## src/rtl/alu_arb_pkg.sv

```systemverilog
// alu_arb_pkg: shared FSM state type, unit index constants and default unit count for the ALU lock arbiter
package alu_arb_pkg;
   typedef enum logic [1:0] {IDLE, GRANT, RELEASE} arb_state_t;
   localparam int N_UNITS_DEFAULT = 4;
   localparam int UNIT_ADD = 0;
   localparam int UNIT_SUB = 1;
   localparam int UNIT_MUL = 2;
   localparam int UNIT_DIV = 3;
endpackage

```

## src/rtl/rr_pick.sv

```systemverilog
// rr_pick: combinational round-robin picker, first set request at or above ptr, wrapping modulo N
module rr_pick #(
   parameter int N = 4,
   parameter int W = $clog2(N)
) (
   input  logic [N-1:0] req,
   input  logic [W-1:0] ptr,
   output logic [N-1:0] pick,
   output logic [W-1:0] idx,
   output logic         valid
);
   logic [W-1:0] k;
   // Scan from the farthest slot back toward ptr so the nearest request is the last one written.
   always_comb begin
      k = '0;
      idx = '0;
      valid = 1'b0;
      for (int i = N - 1; i >= 0; i--) begin
         k = W'((int'(ptr) + i) % N);
         if (req[k]) begin
            valid = 1'b1;
            idx = k;
         end
      end
      pick = valid ? N'(1) << idx : '0;
   end
endmodule

```

## src/rtl/alu_lock_arbiter.sv

```systemverilog
// alu_lock_arbiter: round-robin mutual-exclusion lock for the add/sub/mul/div units; ALU_ARB_TIMEOUT_EN adds forced revoke after HOLD_MAX grant cycles
module alu_lock_arbiter
   import alu_arb_pkg::*;
#(
   parameter int N_UNITS  = N_UNITS_DEFAULT,
   parameter int HOLD_MAX = 255
) (
   input  logic                       clk,
   input  logic                       rst_n,
   input  logic [N_UNITS-1:0]         working,
   output logic [N_UNITS-1:0]         grant,
   output logic                       busy,
   output logic [$clog2(N_UNITS)-1:0] owner
`ifdef ALU_ARB_TIMEOUT_EN
   ,
   output logic                       timeout
`endif
);
   localparam int W = $clog2(N_UNITS);
   arb_state_t state, state_nx;
   logic [N_UNITS-1:0] grant_nx, elig, pick;
   logic [W-1:0] owner_nx, ptr, ptr_nx, pick_idx;
   logic pick_valid, own_req, revoke;
   assign own_req = working[owner];
   assign busy = |grant;
   rr_pick #(.N(N_UNITS)) u_pick (
      .req(elig),
      .ptr(ptr),
      .pick(pick),
      .idx(pick_idx),
      .valid(pick_valid)
   );
`ifdef ALU_ARB_TIMEOUT_EN
   localparam int CW = $clog2(HOLD_MAX + 1);
   logic [CW-1:0] cnt;
   logic [N_UNITS-1:0] mask;
   assign revoke = state == GRANT && own_req && cnt == CW'(HOLD_MAX - 1);
   assign elig = working & ~mask;
   // Hold counter, timeout pulse, and mask that keeps a revoked unit out until its request is seen low.
   always_ff @(posedge clk or negedge rst_n) begin
      if (!rst_n) begin
         cnt <= '0;
         mask <= '0;
         timeout <= 1'b0;
      end else begin
         cnt <= state == GRANT ? cnt + 1'b1 : '0;
         mask <= (mask | (revoke ? grant : '0)) & working;
         timeout <= revoke;
      end
   end
`else
   assign revoke = 1'b0;
   assign elig = working;
`endif
   // Next-state logic: grant on pick in IDLE, drop on owner release or revoke, advance pointer in RELEASE.
   always_comb begin
      state_nx = state;
      grant_nx = grant;
      owner_nx = owner;
      ptr_nx = ptr;
      case (state)
         IDLE: begin
            if (pick_valid) begin
               state_nx = GRANT;
               grant_nx = pick;
               owner_nx = pick_idx;
            end
         end
         GRANT: begin
            if (!own_req || revoke) begin
               state_nx = RELEASE;
               grant_nx = '0;
            end
         end
         RELEASE: begin
            state_nx = IDLE;
            ptr_nx = owner == W'(N_UNITS - 1) ? '0 : owner + 1'b1;
         end
         default: state_nx = IDLE;
      endcase
   end
   // FSM, grant, owner and pointer registers; grant clears asynchronously on reset.
   always_ff @(posedge clk or negedge rst_n) begin
      if (!rst_n) begin
         state <= IDLE;
         grant <= '0;
         owner <= '0;
         ptr <= '0;
      end else begin
         state <= state_nx;
         grant <= grant_nx;
         owner <= owner_nx;
         ptr <= ptr_nx;
      end
   end
endmodule

```

## config.mk

```make
export PLATFORM = asap7
export DESIGN_NAME = alu_lock_arbiter
export DESIGN_NICKNAME = d
export VERILOG_FILES = /design/src/rtl/alu_arb_pkg.sv /design/src/rtl/rr_pick.sv /design/src/rtl/alu_lock_arbiter.sv
export SDC_FILE = /design/constraint.sdc
export NUM_CORES = 1
export LEC_CHECK = 0
export BUFFER_PORTS_ARGS = -buffer_cell BUFx2_ASAP7_75t_R
export CAP_MARGIN = 25
export CORE_MARGIN = 1
export CORE_UTILIZATION = 58
export CORNER = BC
export CTS_CLUSTER_SIZE = 24
export DETAILED_ROUTE_END_ITERATION = 7
export PLACE_DENSITY = 0.87
export SETUP_SLACK_MARGIN = 50.0
export SLEW_MARGIN = 20
export SYNTH_ARGS = -nofsm -noshare
export SYNTH_HDL_FRONTEND = slang
export SYNTH_SLANG_ARGS = --single-unit
```

## constraint.sdc

```tcl
# times in ps, capacitances in fF
create_clock -name clk -period 230 [get_ports clk]
set_input_delay 0 -clock clk [delete_from_list [all_inputs] [get_ports clk]]
set_output_delay 0 -clock clk [all_outputs]
set_load 2 [all_outputs]
```

==> summary.md, run 1 <==
The flow ran to the end, and the final reports show no timing, DRC or antenna violations. The number of top-level pins is 13. The first global-routing pass estimated 275 um of wire. The xor-xnor portion of the synthesized cell area was 0.01711; the total power per unit cell area was 36480 nW/um^2. The total number of clock tree sinks came out at 10. The routed design has 160 um of wire. The tools report the sequential cell area fraction in the yosys report as 0.4044. Among all flip-flop cells after synthesis, the most frequent one is DFFASRHQNx1_ASAP7_75t_R. The most common cell in the synthesized netlist is INVx1_ASAP7_75t_R. Mean instance size in the synthesized netlist: 0.1399 um^2. The final clock period utilization by the worst path came out at 0.6842.

Launch point of the critical path: owner[0]$_DFFE_PN0P_. After detailed routing, the number of vias per cell comes to 5.779. The fraction of the mapped netlist area in compound gates is 0.3281.

No sink is reached through more buffers than the 2 on the longest clock path. The share of final-layout standard cells stronger than drive strength 1 is 0.3723, and the die span in x is 6.020 um. The post-synthesis cell area came out at 9.375 um^2. The total count of max-transition violations in the final report was 0. The start-to-end type of the worst setup path was flip-flop to flip-flop. Once the clock tree was built, the setup fixing pass inserted 0 buffers. The clock arrives with 1.476 ps of skew. The number of nets still failing antenna checks after routing was 0. Summed over all layers, the global routing overflow is 0. The detailed router placed 705 vias in this run.

The switching power as a share of total power was 0.3978. The highest fanout seen on the critical path came out at 6. Detailed placement ended at an HPWL of 126.6 um. The actual transition at the worst max-transition pin came out at 46.38 ps. The tools report the final number of hold-violating endpoints as 0. The tools report the sequential group share of total power as 0.329. TritonCTS built the clock tree. The cell count after synthesis came out at 67. For the worst setup path, the data arrival time is 183 ps. The worst-case IR drop observed on VDD is 10430 uV. Setup repair after global routing left no endpoint under its margin. The simple-gate share of the synthesized area works out to 0.1431. For the area of the die, the log shows 36.24 um^2.

The internal portion of the total power is 0.2601 mW. In the routed design, unresolved DRC markers number 0. The hold-fix buffer count after cts is 4. Port buffering added 12 buffers. The logs give 2 for the detailed-router iteration count before antenna repair and 0.6292 for the initial standard-cell utilization of the core. The clock network fraction of design power came out at 0.138.

After floorplanning, the core was divided into 14 placement rows. Across the run, the number of max-cap violations was 0. The setup-violating endpoint count in the final report is 0. Compared with the post-synthesis result, the final layout area differs by 26.28%. The floorplan step set the die height to 6.020 um. The startpoint of the lowest-slack register-to-register path is owner[0]$_DFFE_PN0P_.

The tools report the buffer type at the clock tree root as BUFx2_ASAP7_75t_R. The tools report the share of power burned in combinational logic as 0.533. The final worst hold slack came out at 4.037 ps.

For the worst setup path, the data required time is 255 ps. For the global routing usage summed across all routing layers, the log shows 0.06199. The run gives 0.4786 as the placer congestion estimate.

The sort of element at the end of the critical path was a flip-flop. The routed design could run at a clock period as short as 157.4 ps. By area, the combinational part of the netlist is dominated by compound AO/OA/AOI/OAI gates. For the number of fill cells, the log shows 73. Based on the critical path, the design can be clocked at up to 6.355 GHz. For the worst-skew pair, the clock arrives at the later sink with an insertion delay of 29 ps. Number of CTS-inserted buffers: 3.

Setup total negative slack on the finished layout was measured at 0 ps. The post-synthesis adder-cell area fraction works out to 0. The post-CTS resize count came out at 0. Classification of the worst-slack hold path: input port to asynchronous set/reset pin. The worst slew margin relative to its limit was 0.8551. Dividing the detail-routed wire length by the instance count gives 1.311 um.

The tools report the number of antenna repair diodes as 0. After synthesis the netlist holds a flip-flop and latch count of 10. At the end of the flow, the number of nets in the layout was 101. The tools report the level count of the clock H-tree as 1. The cell type contributing the most total cell area after synthesis was DFFASRHQNx1_ASAP7_75t_R. The number of global-route vias before repair is 687, and the largest net degree at the start of global routing is 11.

The detailed router's first-iteration violation count is 14, and the clock transition time at the flip-flop clock pins of the worst setup and hold paths is 14 ps. The run gives 1 as the number of synthesis warnings. By area the synthesized netlist is led by DFFASRHQNx1_ASAP7_75t_R (40%), AO21x1_ASAP7_75t_R (6.5%), INVx1_ASAP7_75t_R (5.6%).

By count the netlist is led by INVx1_ASAP7_75t_R (12), DFFASRHQNx1_ASAP7_75t_R (10), AO21x1_ASAP7_75t_R (7), AND2x2_ASAP7_75t_R (4), AO32x1_ASAP7_75t_R (4). The run gives 25 as the number of different library cells in the post-synthesis netlist. The core outline area is 14.90 um^2, and the top-area cell type share of the netlist area is 0.4044.

The share of flip-flops with an asynchronous set or reset is 1.000. Summed over all cells, the static leakage comes to 5.026 nW. STA classifies the critical path startpoint as a flip-flop. For this design the total switching power over the nets is 0.1718 mW.
per-stage QoR:
stage / setup WS (ps) / instances / power [mW] / utilization / instance area [um^2]
final: 72.63 / 122 / 0.4319 / 0.7945 / 11.84
after CTS: 74.12 / 121 / 0.4324 / 0.7896 / 11.77
after floorplan: 83.15 / 76 / 0.3392 / - / 9.769
after global routing: 69.55 / 122 / 0.4484 / 0.7945 / 11.84
after detailed placement: 75.95 / 113 / 0.3715 / 0.7436 / 11.08
after global placement: 76.96 / 113 / 0.3683 / 0.7436 / 11.08
power by group through the flow:
stage	Clock, mW	Sequential (mW)	Combinational [mW]
after floorplan	0	0.134	0.206
after global placement	0	0.143	0.225
after detailed placement	0	0.144	0.228
after CTS	0.0602	0.142	0.230
after global routing	0.0641	0.144	0.240
final	0.0596	0.142	0.230
placed cells by master, fill, tap and decap left out, drive strengths merged, types with 2 or more instances in the layout:
master,synthesis,layout
AOI21,3,3
AND2,4,4
AO32,4,4
INV,13,13
TIEHI,1,10
NAND2,3,3
NOR2,3,3
DFFASRHQN,10,10
BUF,3,21
AO211,2,2
AO21,7,7
OA21,3,3
logic make-up (layout without fill, tap and decap cells):
group / count (synthesis) / after routing
DFF: 10 / 10
buffers and inverters: 16 / 34
xor gates and xnor gates: 1 / 1
and+or+nand+nor: 14 / 14
AOI/OAI and AO/OA: 25 / 25
other: 1 / 10
per-layer routing:
| metal | up-vias | part of all wire | wire length (um) | track usage |
|---|---|---|---|---|
| M7 | - | 0 | 0 | 0 |
| M1 | 275 | - | - | - |
| M3 | 43 | 0.50 | 80 | 0.1271 |
| M4 | 9 | 0.10 | 16 | 0.02654 |
| M6 | 0 | 0 | 0 | 0 |
| M2 | 378 | 0.36 | 57 | 0.1196 |
| M5 | 0 | 0.044 | 7 | 0.02978 |
layout make-up:
| class | instances | area [um^2] | area share |
|---|---|---|---|
| Multi-Input combinational cell | 40 | 4.578 | 0.3867 |
| Sequential cell | 10 | 3.791 | 0.3202 |
| Timing Repair Buffer | 17 | 1.239 | 0.1047 |
| Tap cell | 28 | 0.8165 | 0.06897 |
| Inverter | 13 | 0.5832 | 0.04926 |
| Tie cell | 10 | 0.4374 | 0.03695 |
| Clock buffer | 4 | 0.3937 | 0.03325 |
state kept, by name, indices dropped and copies added, names as in the netlist:
name   flops
ptr        2
state      2
grant      4
owner      2
path summary, 6_finish.rpt:
path	slack [ps]	cells past startpoint	endpoint
hold reg to reg	50	2	grant[3]$_DFFE_PN0P_
max in group asynchronous	215	4	grant[2]$_DFFE_PN0P_
min in group clk	10	4	grant[0]$_DFFE_PN0P_
setup reg to reg	73	4	grant[2]$_DFFE_PN0P_
hold / removal	4	4	ptr[1]$_DFFE_PN0P_
setup / recovery	73	4	grant[2]$_DFFE_PN0P_
critical path: stages (launching register included):
cell and delay (ps):
DFFASRHQNx1_ASAP7_75t_R 59, AND2x2_ASAP7_75t_R 24, AO21x1_ASAP7_75t_R 17, AO221x1_ASAP7_75t_R 27
AO32x1_ASAP7_75t_R 24
No activity file was read; power rests on OpenSTA's default activity.
==> run 2, diff against run 1 <==
--- a/config.mk
+++ b/config.mk
@@ -8,11 +8,11 @@
 export BUFFER_PORTS_ARGS = -buffer_cell BUFx2_ASAP7_75t_R
 export CAP_MARGIN = 25
 export CORE_MARGIN = 1
-export CORE_UTILIZATION = 58
+export CORE_UTILIZATION = 54
 export CORNER = BC
 export CTS_CLUSTER_SIZE = 24
 export DETAILED_ROUTE_END_ITERATION = 7
-export PLACE_DENSITY = 0.87
+export PLACE_DENSITY = 0.83
 export SETUP_SLACK_MARGIN = 50.0
 export SLEW_MARGIN = 20
 export SYNTH_ARGS = -nofsm -noshare
==> constraint.sdc (replaced) <==
# times in ps, capacitances in fF
create_clock -name clk -period 160 [get_ports clk]
set_input_delay 0 -clock clk [delete_from_list [all_inputs] [get_ports clk]]
set_output_delay 0 -clock clk [all_outputs]
set_load 2 [all_outputs]
==> run 2 against run 1 <==
Global-route usage grew 0.79 points. Clock power is 46% higher. Combinational power increased by 92%. Die area up 4.9%. Non-clock buffer count increased by 11. Critical path depth unchanged. Register-to-register slack got worse by 57 ps. First-iteration DRC count is 29% lower. Core utilization fell by 0.24 points. Critical endpoint is now grant[0]$_DFFE_PN0P_.
==> summary.md, run 2 (same netlist as run 1, synthesis figures left out) <==
The global routing usage summed across all routing layers was 0.06988 (+0.007895). The post-placement cell area is 11.40 um^2 (+2.9%), and the number of global-route vias before repair is 730 (+6.3%). The number of antenna repair diodes came out at 0 (unchanged).

The run gives 744 (+5.5%) as the total number of vias. The detailed-routed wire length on M3 is 98 um (+23%), and the detailed-route vias per instance is 5.511 (-4.6%). The worst slew margin relative to its limit was 0.8610 (+0.005972). The longest individual stage delay on the worst path was 52 ps (-7 ps). The highest clock rate was 6.915 GHz (+8.8%). Ranked by flip-flop count, first place goes to grant. The detailed-placement wirelength estimate is 131.5 um (+3.9%). The most common cell after layout, fill and taps aside is BUFx2_ASAP7_75t_R. The tools report the required time at the worst-slack endpoint as 185 ps (-70 ps). The flow ran to the end, and the final reports show no timing, DRC or antenna violations. The sort of element at the end of the critical path is a flip-flop. The tools report the global-route wire length before repair as 314 um (+14%). The largest net degree at the start of global routing was 11 (unchanged); the flip-flop count of the largest register, all copies and words added was 4 (unchanged). The number of max-cap violations is 0 (unchanged), and the total number of clock tree sinks is 10 (unchanged). The clock network latency to the later pin of the worst-skew pair is 29 ps (about the same), and the final routed DRC violation total is 0 (unchanged). Number of top-level pins: 13 (unchanged). The final critical-path required period works out to 144.6 ps (-12.75 ps).

The tools report the initial standard-cell utilization of the core as 0.5640 (-0.06511). Detailed router's first-iteration violation count: 10 (-4). For the placer congestion estimate, the log shows 0.4875 (+1.9%).

The buffer type at the clock tree root is BUFx2_ASAP7_75t_R. The worst setup path is launched from a flip-flop. The number of fill cells is 80 (+9.6%), and the number of input and output port buffers inserted is 12 (unchanged). Buffer levels on the longest clock path: 2 (unchanged). Setup repair after global routing could not meet its margin everywhere.

The area growth from synthesis to layout was 40.43%; the total power per unit cell area was 54650 nW/um^2 (+50%). In this run the worst hold path is classified as input port to flip-flop. The M4 routed wirelength came out at 16 um (unchanged). The net count reported at finish was 112 (+11%). For the setup-violating endpoint count in the final report, the log shows 0 (unchanged). The tools report the total count of max-transition violations in the final report as 0 (unchanged). The post-placement setup slack was 13.87 ps (-62.08 ps). The area of the die was 38.02 um^2 (+4.9%); the worst path buffer plus inverter count was 0 (unchanged). Final non-filler cell area: 13.17 um^2 (+11%). The worst setup path is of the flip-flop to flip-flop kind. The core outline area was 16.62 um^2 (+12%). The routed length per placed instance is 1.356 um (+3.4%). The worst vdd rail ir drop was 17600 uV (+69%); the level count of the clock H-tree was 1 (unchanged).

The M2 layer wirelength in the final routing was 63 um (+11%); the highest fanout seen on the critical path was 4 (-2). Family with the most delay on the worst path: compound AO/OA/AOI/OAI gates. The standby leakage power came out at 6.285 nW (+25%). For the number of nets still failing antenna checks after routing, the log shows 0 (unchanged). Clock transition time at the flip-flop clock pins of the worst setup and hold paths: 15 ps (about the same). The logs give 15 (+1) for the number of core rows and 15.39 ps (-57.25 ps) for the least setup slack across all paths after layout. The final clock period utilization by the worst path works out to 0.9038 (+0.2196). On the critical path, the stage with the largest delay is an instance of DFFASRHQNx1_ASAP7_75t_R. The top cell types in the final layout, fill and taps aside, are BUFx2_ASAP7_75t_R (17), BUFx3_ASAP7_75t_R (12), INVx1_ASAP7_75t_R (10), DFFASRHQNx1_ASAP7_75t_R (10), TIEHIx1_ASAP7_75t_R (10).

The setup clock skew after layout is 1.394 ps (-0.08174 ps). The arrival time of data at the critical path endpoint came out at 170 ps (-13 ps). The final total negative setup slack was 0 ps (unchanged); the number of CTS-inserted buffers was 3 (unchanged). Sum of routed wire length over all layers: 183 um (+14%). The final number of hold-violating endpoints is 0 (unchanged), and the actual transition at the worst max-transition pin is 44.47 ps (-1.911 ps). The run gives 2 (unchanged) as the detailed-router iteration count before antenna repair.

The die span in x came out at 6.166 um (+2.4%). The critical path goes through AND2x2 > AO21x1 > AO221x1 > AO32x1. The share of final-layout standard cells stronger than drive strength 1 is 0.4762 (+0.1039), and the total congestion overflow is 0 (unchanged). TritonCTS built the clock tree. The height of the die is 6.166 um (+2.4%).
-- run 2: per-layer routing --
| layer | part of all wire | up-vias | track usage |
|---|---|---|---|
| M1 | - | 297 | - |
| M2 | 0.34 | 396 | 0.1348 |
| M3 | 0.54 | 41 | 0.1499 |
| M4 | 0.087 | 10 | 0.02837 |
| M5 | 0.022 | 0 | 0.02791 |
| M6 | 0 | 0 | 0 |
| M7 | 0 | - | 0 |
-- run 2: final cells by class --
| type | instances | area, um^2 | share of cell area |
|---|---|---|---|
| Clock buffer | 4 | 0.3937 | 0.02990 |
| Inverter | 13 | 0.6124 | 0.04651 |
| Tap cell | 30 | 0.8748 | 0.06645 |
| Multi-Input combinational cell | 40 | 4.695 | 0.3566 |
| Sequential cell | 10 | 3.791 | 0.2879 |
| Timing Repair Buffer | 28 | 2.362 | 0.1794 |
| Tie cell | 10 | 0.4374 | 0.03322 |
-- run 2: worst paths after layout --
path,start,endpoint,slack (ps),depth (start not counted)
worst max-delay path,owner[0]$_DFFE_PN0P_,grant[0]$_DFFE_PN0P_,15,4
worst min register to register,grant[2]$_DFFE_PN0P_,grant[2]$_DFFE_PN0P_,50,2
worst max register to register,owner[0]$_DFFE_PN0P_,grant[0]$_DFFE_PN0P_,15,4
min in group asynchronous,rst_n,grant[2]$_DFFE_PN0P_,4,4
max in group asynchronous,rst_n,ptr[0]$_DFFE_PN0P_,145,4
worst min-delay path,working[1],grant[2]$_DFFE_PN0P_,1,3
-- run 2: timing repair --
action,4_1_cts,5_1_grt
pin swaps,7,4
setup endpoints to repair,13,13
gates resized for setup,2,3
hold buffers,4,0
hold endpoints to repair,12,0
setup buffers,8,2
-- run 2: metrics by stage --
stage               std cells  utilization  power [mW]  hold WS, ps
finish                    135       0.7921      0.7195        1.169
global route              135       0.7921      0.7449        1.138
detailed placement        117       0.6860      0.5538        4.925
global placement          117       0.6860      0.5487        4.884
floorplan                  76            -      0.4928       -16.90
CTS                       133       0.7711      0.6929       0.3051
-- run 2: worst reg2reg max path: stages, from the launching register on --
cell                     delay, ps
DFFASRHQNx1_ASAP7_75t_R         52
AND2x2_ASAP7_75t_R              21
AO21x1_ASAP7_75t_R              17
AO221x1_ASAP7_75t_R             27
AO32x1_ASAP7_75t_R              24
-- run 2: where the power goes --
group          internal, mW  switching, mW
Sequential            0.150         0.0412
Clock                0.0530         0.0340
Combinational         0.242          0.200
Total                 0.444          0.275
==> run 3, diff against run 2 <==
--- a/config.mk
+++ b/config.mk
@@ -12,7 +12,7 @@
 export CORNER = BC
 export CTS_CLUSTER_SIZE = 24
 export DETAILED_ROUTE_END_ITERATION = 7
-export PLACE_DENSITY = 0.83
+export PLACE_DENSITY = 0.82
 export SETUP_SLACK_MARGIN = 50.0
 export SLEW_MARGIN = 20
 export SYNTH_ARGS = -nofsm -noshare
==> constraint.sdc (replaced) <==
# times in ps, capacitances in fF
create_clock -name clk -period 143 [get_ports clk]
set_input_delay 0 -clock clk [delete_from_list [all_inputs] [get_ports clk]]
set_output_delay 0 -clock clk [all_outputs]
set_load 2 [all_outputs]
==> run 3 against run 2 <==
The flow now finishes with violations (negative setup slack). Critical path depth is the same. Clock skew grew 0.13 ps. Sequential cell count is the same. Hold slack gained 2.0 ps. Core utilization shrank 0.26 points. Fmax shrank 0.72%. Setup slack lost 18 ps. Clock-buffer cell count is the same. Die area is the same. Cell area shrank 0.33%. Power grew 12%. Non-clock buffer count is the same.
==> summary.md, run 3 (same netlist as run 1, synthesis figures left out) <==
The sum of routed wire length over all layers was 198 um (+8.2%); the height of the die was 6.166 um (unchanged). Grouping stages by cell kind, the critical path spends the most delay in compound AO/OA/AOI/OAI gates. The detailed-placement wirelength estimate was 151.4 um (+15%); the clock transition time at the flip-flop clock pins of the worst setup and hold paths was 15 ps (about the same). The worst register-to-register path ends at grant[1]$_DFFE_PN0P_.

The flow ran to the end, but the final reports show violations. The tightest min-delay check is of the input port to asynchronous set/reset pin type. The area of combinational cells with multiple inputs is 4.636 um^2 (-1.2%). TritonCTS built the clock tree. The post-placement setup slack came out at 0.8117 ps (-13.06 ps). The setup path with the least slack is of type flip-flop to flip-flop.

The number of top-level pins is 13 (unchanged). The area of the die is 38.02 um^2 (unchanged), and the largest net degree at the start of global routing is 11 (unchanged). The required time at the worst-slack endpoint was 168 ps (-18 ps); the detailed-router iteration count before antenna repair was 2 (unchanged). The net count reported at finish was 112 (unchanged).

The sort of element at the end of the critical path is a flip-flop. The share of final-layout standard cells stronger than drive strength 1 is 0.4667 (-0.009524), and the final routed DRC violation total is 0 (unchanged). The final reports fail on negative setup slack. The logs give 81 (+1.3%) for the number of fill cells and 322 um (+2.5%) for the global-route wire length before repair.

The routed length per placed instance came out at 1.467 um (+8.2%). The worst register-to-register path begins at owner[0]$_DFFE_PN0P_. The total number of vias came out at 780 (+4.8%).

Leaving out fill and tap cells, the most frequent cell in the layout is BUFx3_ASAP7_75t_R. Setup repair after global routing could not meet its margin everywhere. The area growth from synthesis to layout is 39.97%. The die span in x is 6.166 um (unchanged), and the total congestion overflow is 0 (unchanged).

The number of input and output port buffers inserted is 12 (unchanged). The detailed-routed wire length on M3 is 101 um (+3.1%). Total count of max-transition violations in the final report: 0 (unchanged). The placer congestion estimate was 0.4864 (-0.23%); the worst path buffer plus inverter count was 0 (unchanged). The logs give 16.62 um^2 (unchanged) for the core outline area and 0 (unchanged) for the number of max-cap violations.

The detailed-route vias per instance was 5.778 (+4.8%). Actual transition at the worst max-transition pin: 41.60 ps (-2.864 ps). The tools report the setup-violating endpoint count in the final report as 5 (+5). The final clock period utilization by the worst path works out to 1.019 (+0.1148).

The number of placed cells counting well taps is 123 (+5.1%). The arrival time of data at the critical path endpoint was 170 ps (about the same); the M4 routed wirelength was 21 um (+31%). The initial standard-cell utilization of the core was 0.5640 (unchanged); the worst slew margin relative to its limit was 0.8700 (+0.008950). The logs give 0.8063 mW (+12%) for the overall power of the completed layout and -3 ps (-18 ps) for the register-to-register setup slack. The standby leakage power was 6.221 nW (-1.0%); the final non-filler cell total was 135 (unchanged). The number of antenna repair diodes was 0 (unchanged); the clock network latency to the later pin of the worst-skew pair was 29 ps (about the same). For the highest clock rate, the log shows 6.865 GHz (-0.72%). The highest fanout seen on the critical path is 4 (unchanged). The level count of the clock H-tree was 1 (unchanged); the total number of clock tree sinks was 10 (unchanged). The number of CTS-inserted buffers came out at 3 (unchanged).

The flip-flop count of the largest register, all copies and words added is 4 (unchanged), and the buffer levels on the longest clock path is 2 (unchanged). Slowest stage cell on the critical path: DFFASRHQNx1_ASAP7_75t_R. The global routing usage summed across all routing layers came out at 0.07069 (+0.0008100). The number of nets still failing antenna checks after routing is 0 (unchanged). Buffer type at the clock tree root: BUFx2_ASAP7_75t_R. The final critical-path required period is 145.7 ps (+1.056 ps). The run gives 4 (-6) as the detailed router's first-iteration violation count. The final number of hold-violating endpoints came out at 0 (unchanged). The total power per unit cell area is 61440 nW/um^2 (+12%), and the longest individual stage delay on the worst path is 52 ps (about the same). Area taken by flip-flops and latches: 3.791 um^2 (unchanged). The worst setup path is launched from a flip-flop.

The M2 layer wirelength in the final routing came out at 67 um (+6.3%). In the layout the commonest cells are BUFx3_ASAP7_75t_R (18), BUFx2_ASAP7_75t_R (12), INVx1_ASAP7_75t_R (10), DFFASRHQNx1_ASAP7_75t_R (10), TIEHIx1_ASAP7_75t_R (10). Walking the worst path, the cells encountered are AND2x2 > AO21x1 > AO221x1 > AO32x1. The setup clock skew after layout was 1.527 ps (+0.1334 ps). grant holds more flip-flops than any other register. The number of cells on the worst reg-to-reg path was 4 (unchanged). Least setup slack across all paths after layout: -2.668 ps (-18.06 ps). The run gives 15 (unchanged) as the number of core rows. Worst vdd rail ir drop: 15490 uV (-12%).

The number of global-route vias before repair was 721 (-1.2%).
## run 3: cell types whose count changed in the layout (fill, tap and decap cells not counted)
cell                 change
BUFx6f_ASAP7_75t_R       -1
NAND2x2_ASAP7_75t_R      -1
BUFx2_ASAP7_75t_R        -5
NAND2x1_ASAP7_75t_R      +1
BUFx3_ASAP7_75t_R        +6
## run 3: worst max-delay path by stage
| stage | startpoint | to | depth (start not counted) |
|---|---|---|---|
| 6_report | owner[0]$_DFFE_PN0P_ | grant[1]$_DFFE_PN0P_ | 4 |
| 5_1_grt | owner[0]$_DFFE_PN0P_ | grant[0]$_DFFE_PN0P_ | 4 |
| 4_1_cts | owner[0]$_DFFE_PN0P_ | grant[0]$_DFFE_PN0P_ | 4 |
| 3_5_place_dp | owner[0]$_DFFE_PN0P_ | grant[2]$_DFFE_PN0P_ | 4 |
| 3_3_place_gp | owner[0]$_DFFE_PN0P_ | grant[0]$_DFFE_PN0P_ | 4 |
| 2_1_floorplan | owner[0]$_DFFE_PN0P_ | grant[2]$_DFFE_PN0P_ | 4 |
## run 3: metal layers
metal  share of wire  track usage  vias to the layer above
M3              0.51       0.1481                       54
M6                 0            0                        0
M4              0.11      0.02600                        8
M2              0.34       0.1509                      421
M5             0.035      0.01942                        0
M1                 -            -                      297
M7                 0            0                        -
## run 3: timing repair
| action | 4_1_cts | 5_1_grt |
|---|---|---|
| hold endpoints to repair | 11 | 0 |
| pin swaps | 6 | 2 |
| setup buffers | 3 | 1 |
| endpoints found under the setup margin | 17 | 17 |
| gates resized for setup | 7 | 1 |
| hold buffers | 4 | 0 |
## run 3: power by group
group	internal, mW	switching, mW	total (mW)
sequential	0.168	0.0461	0.214
combinational	0.270	0.227	0.497
clock	0.0593	0.0365	0.0958
## run 3: worst reg2reg max path, delay by kind of cell, from the launching register on
| family | cells | stage delay [ps] |
|---|---|---|
| compound gates | 3 | 69 |
| flops | 1 | 52 |
| simple gates | 1 | 21 |
## run 3: final cells by class
type,instances,share of cell area
clock buffers,4,0.03000
inverters,13,0.04667
multi-input cells,40,0.3533
flip-flops and latches,10,0.2889
well taps,30,0.06667
tie cells,10,0.03333
repair buffers,28,0.1811
## run 3: through the flow
step	instance area [um^2]	TNS (ps)	util	hold slack [ps]
detailed placement	11.93	0	0.7175	4.880
global route	13.12	-22.02	0.7895	3.948
CTS	12.98	-1.939	0.7807	2.606
floorplan	9.856	-10.87	-	-16.90
global placement	11.93	0	0.7175	4.879
finish	13.12	-10.43	0.7895	3.162
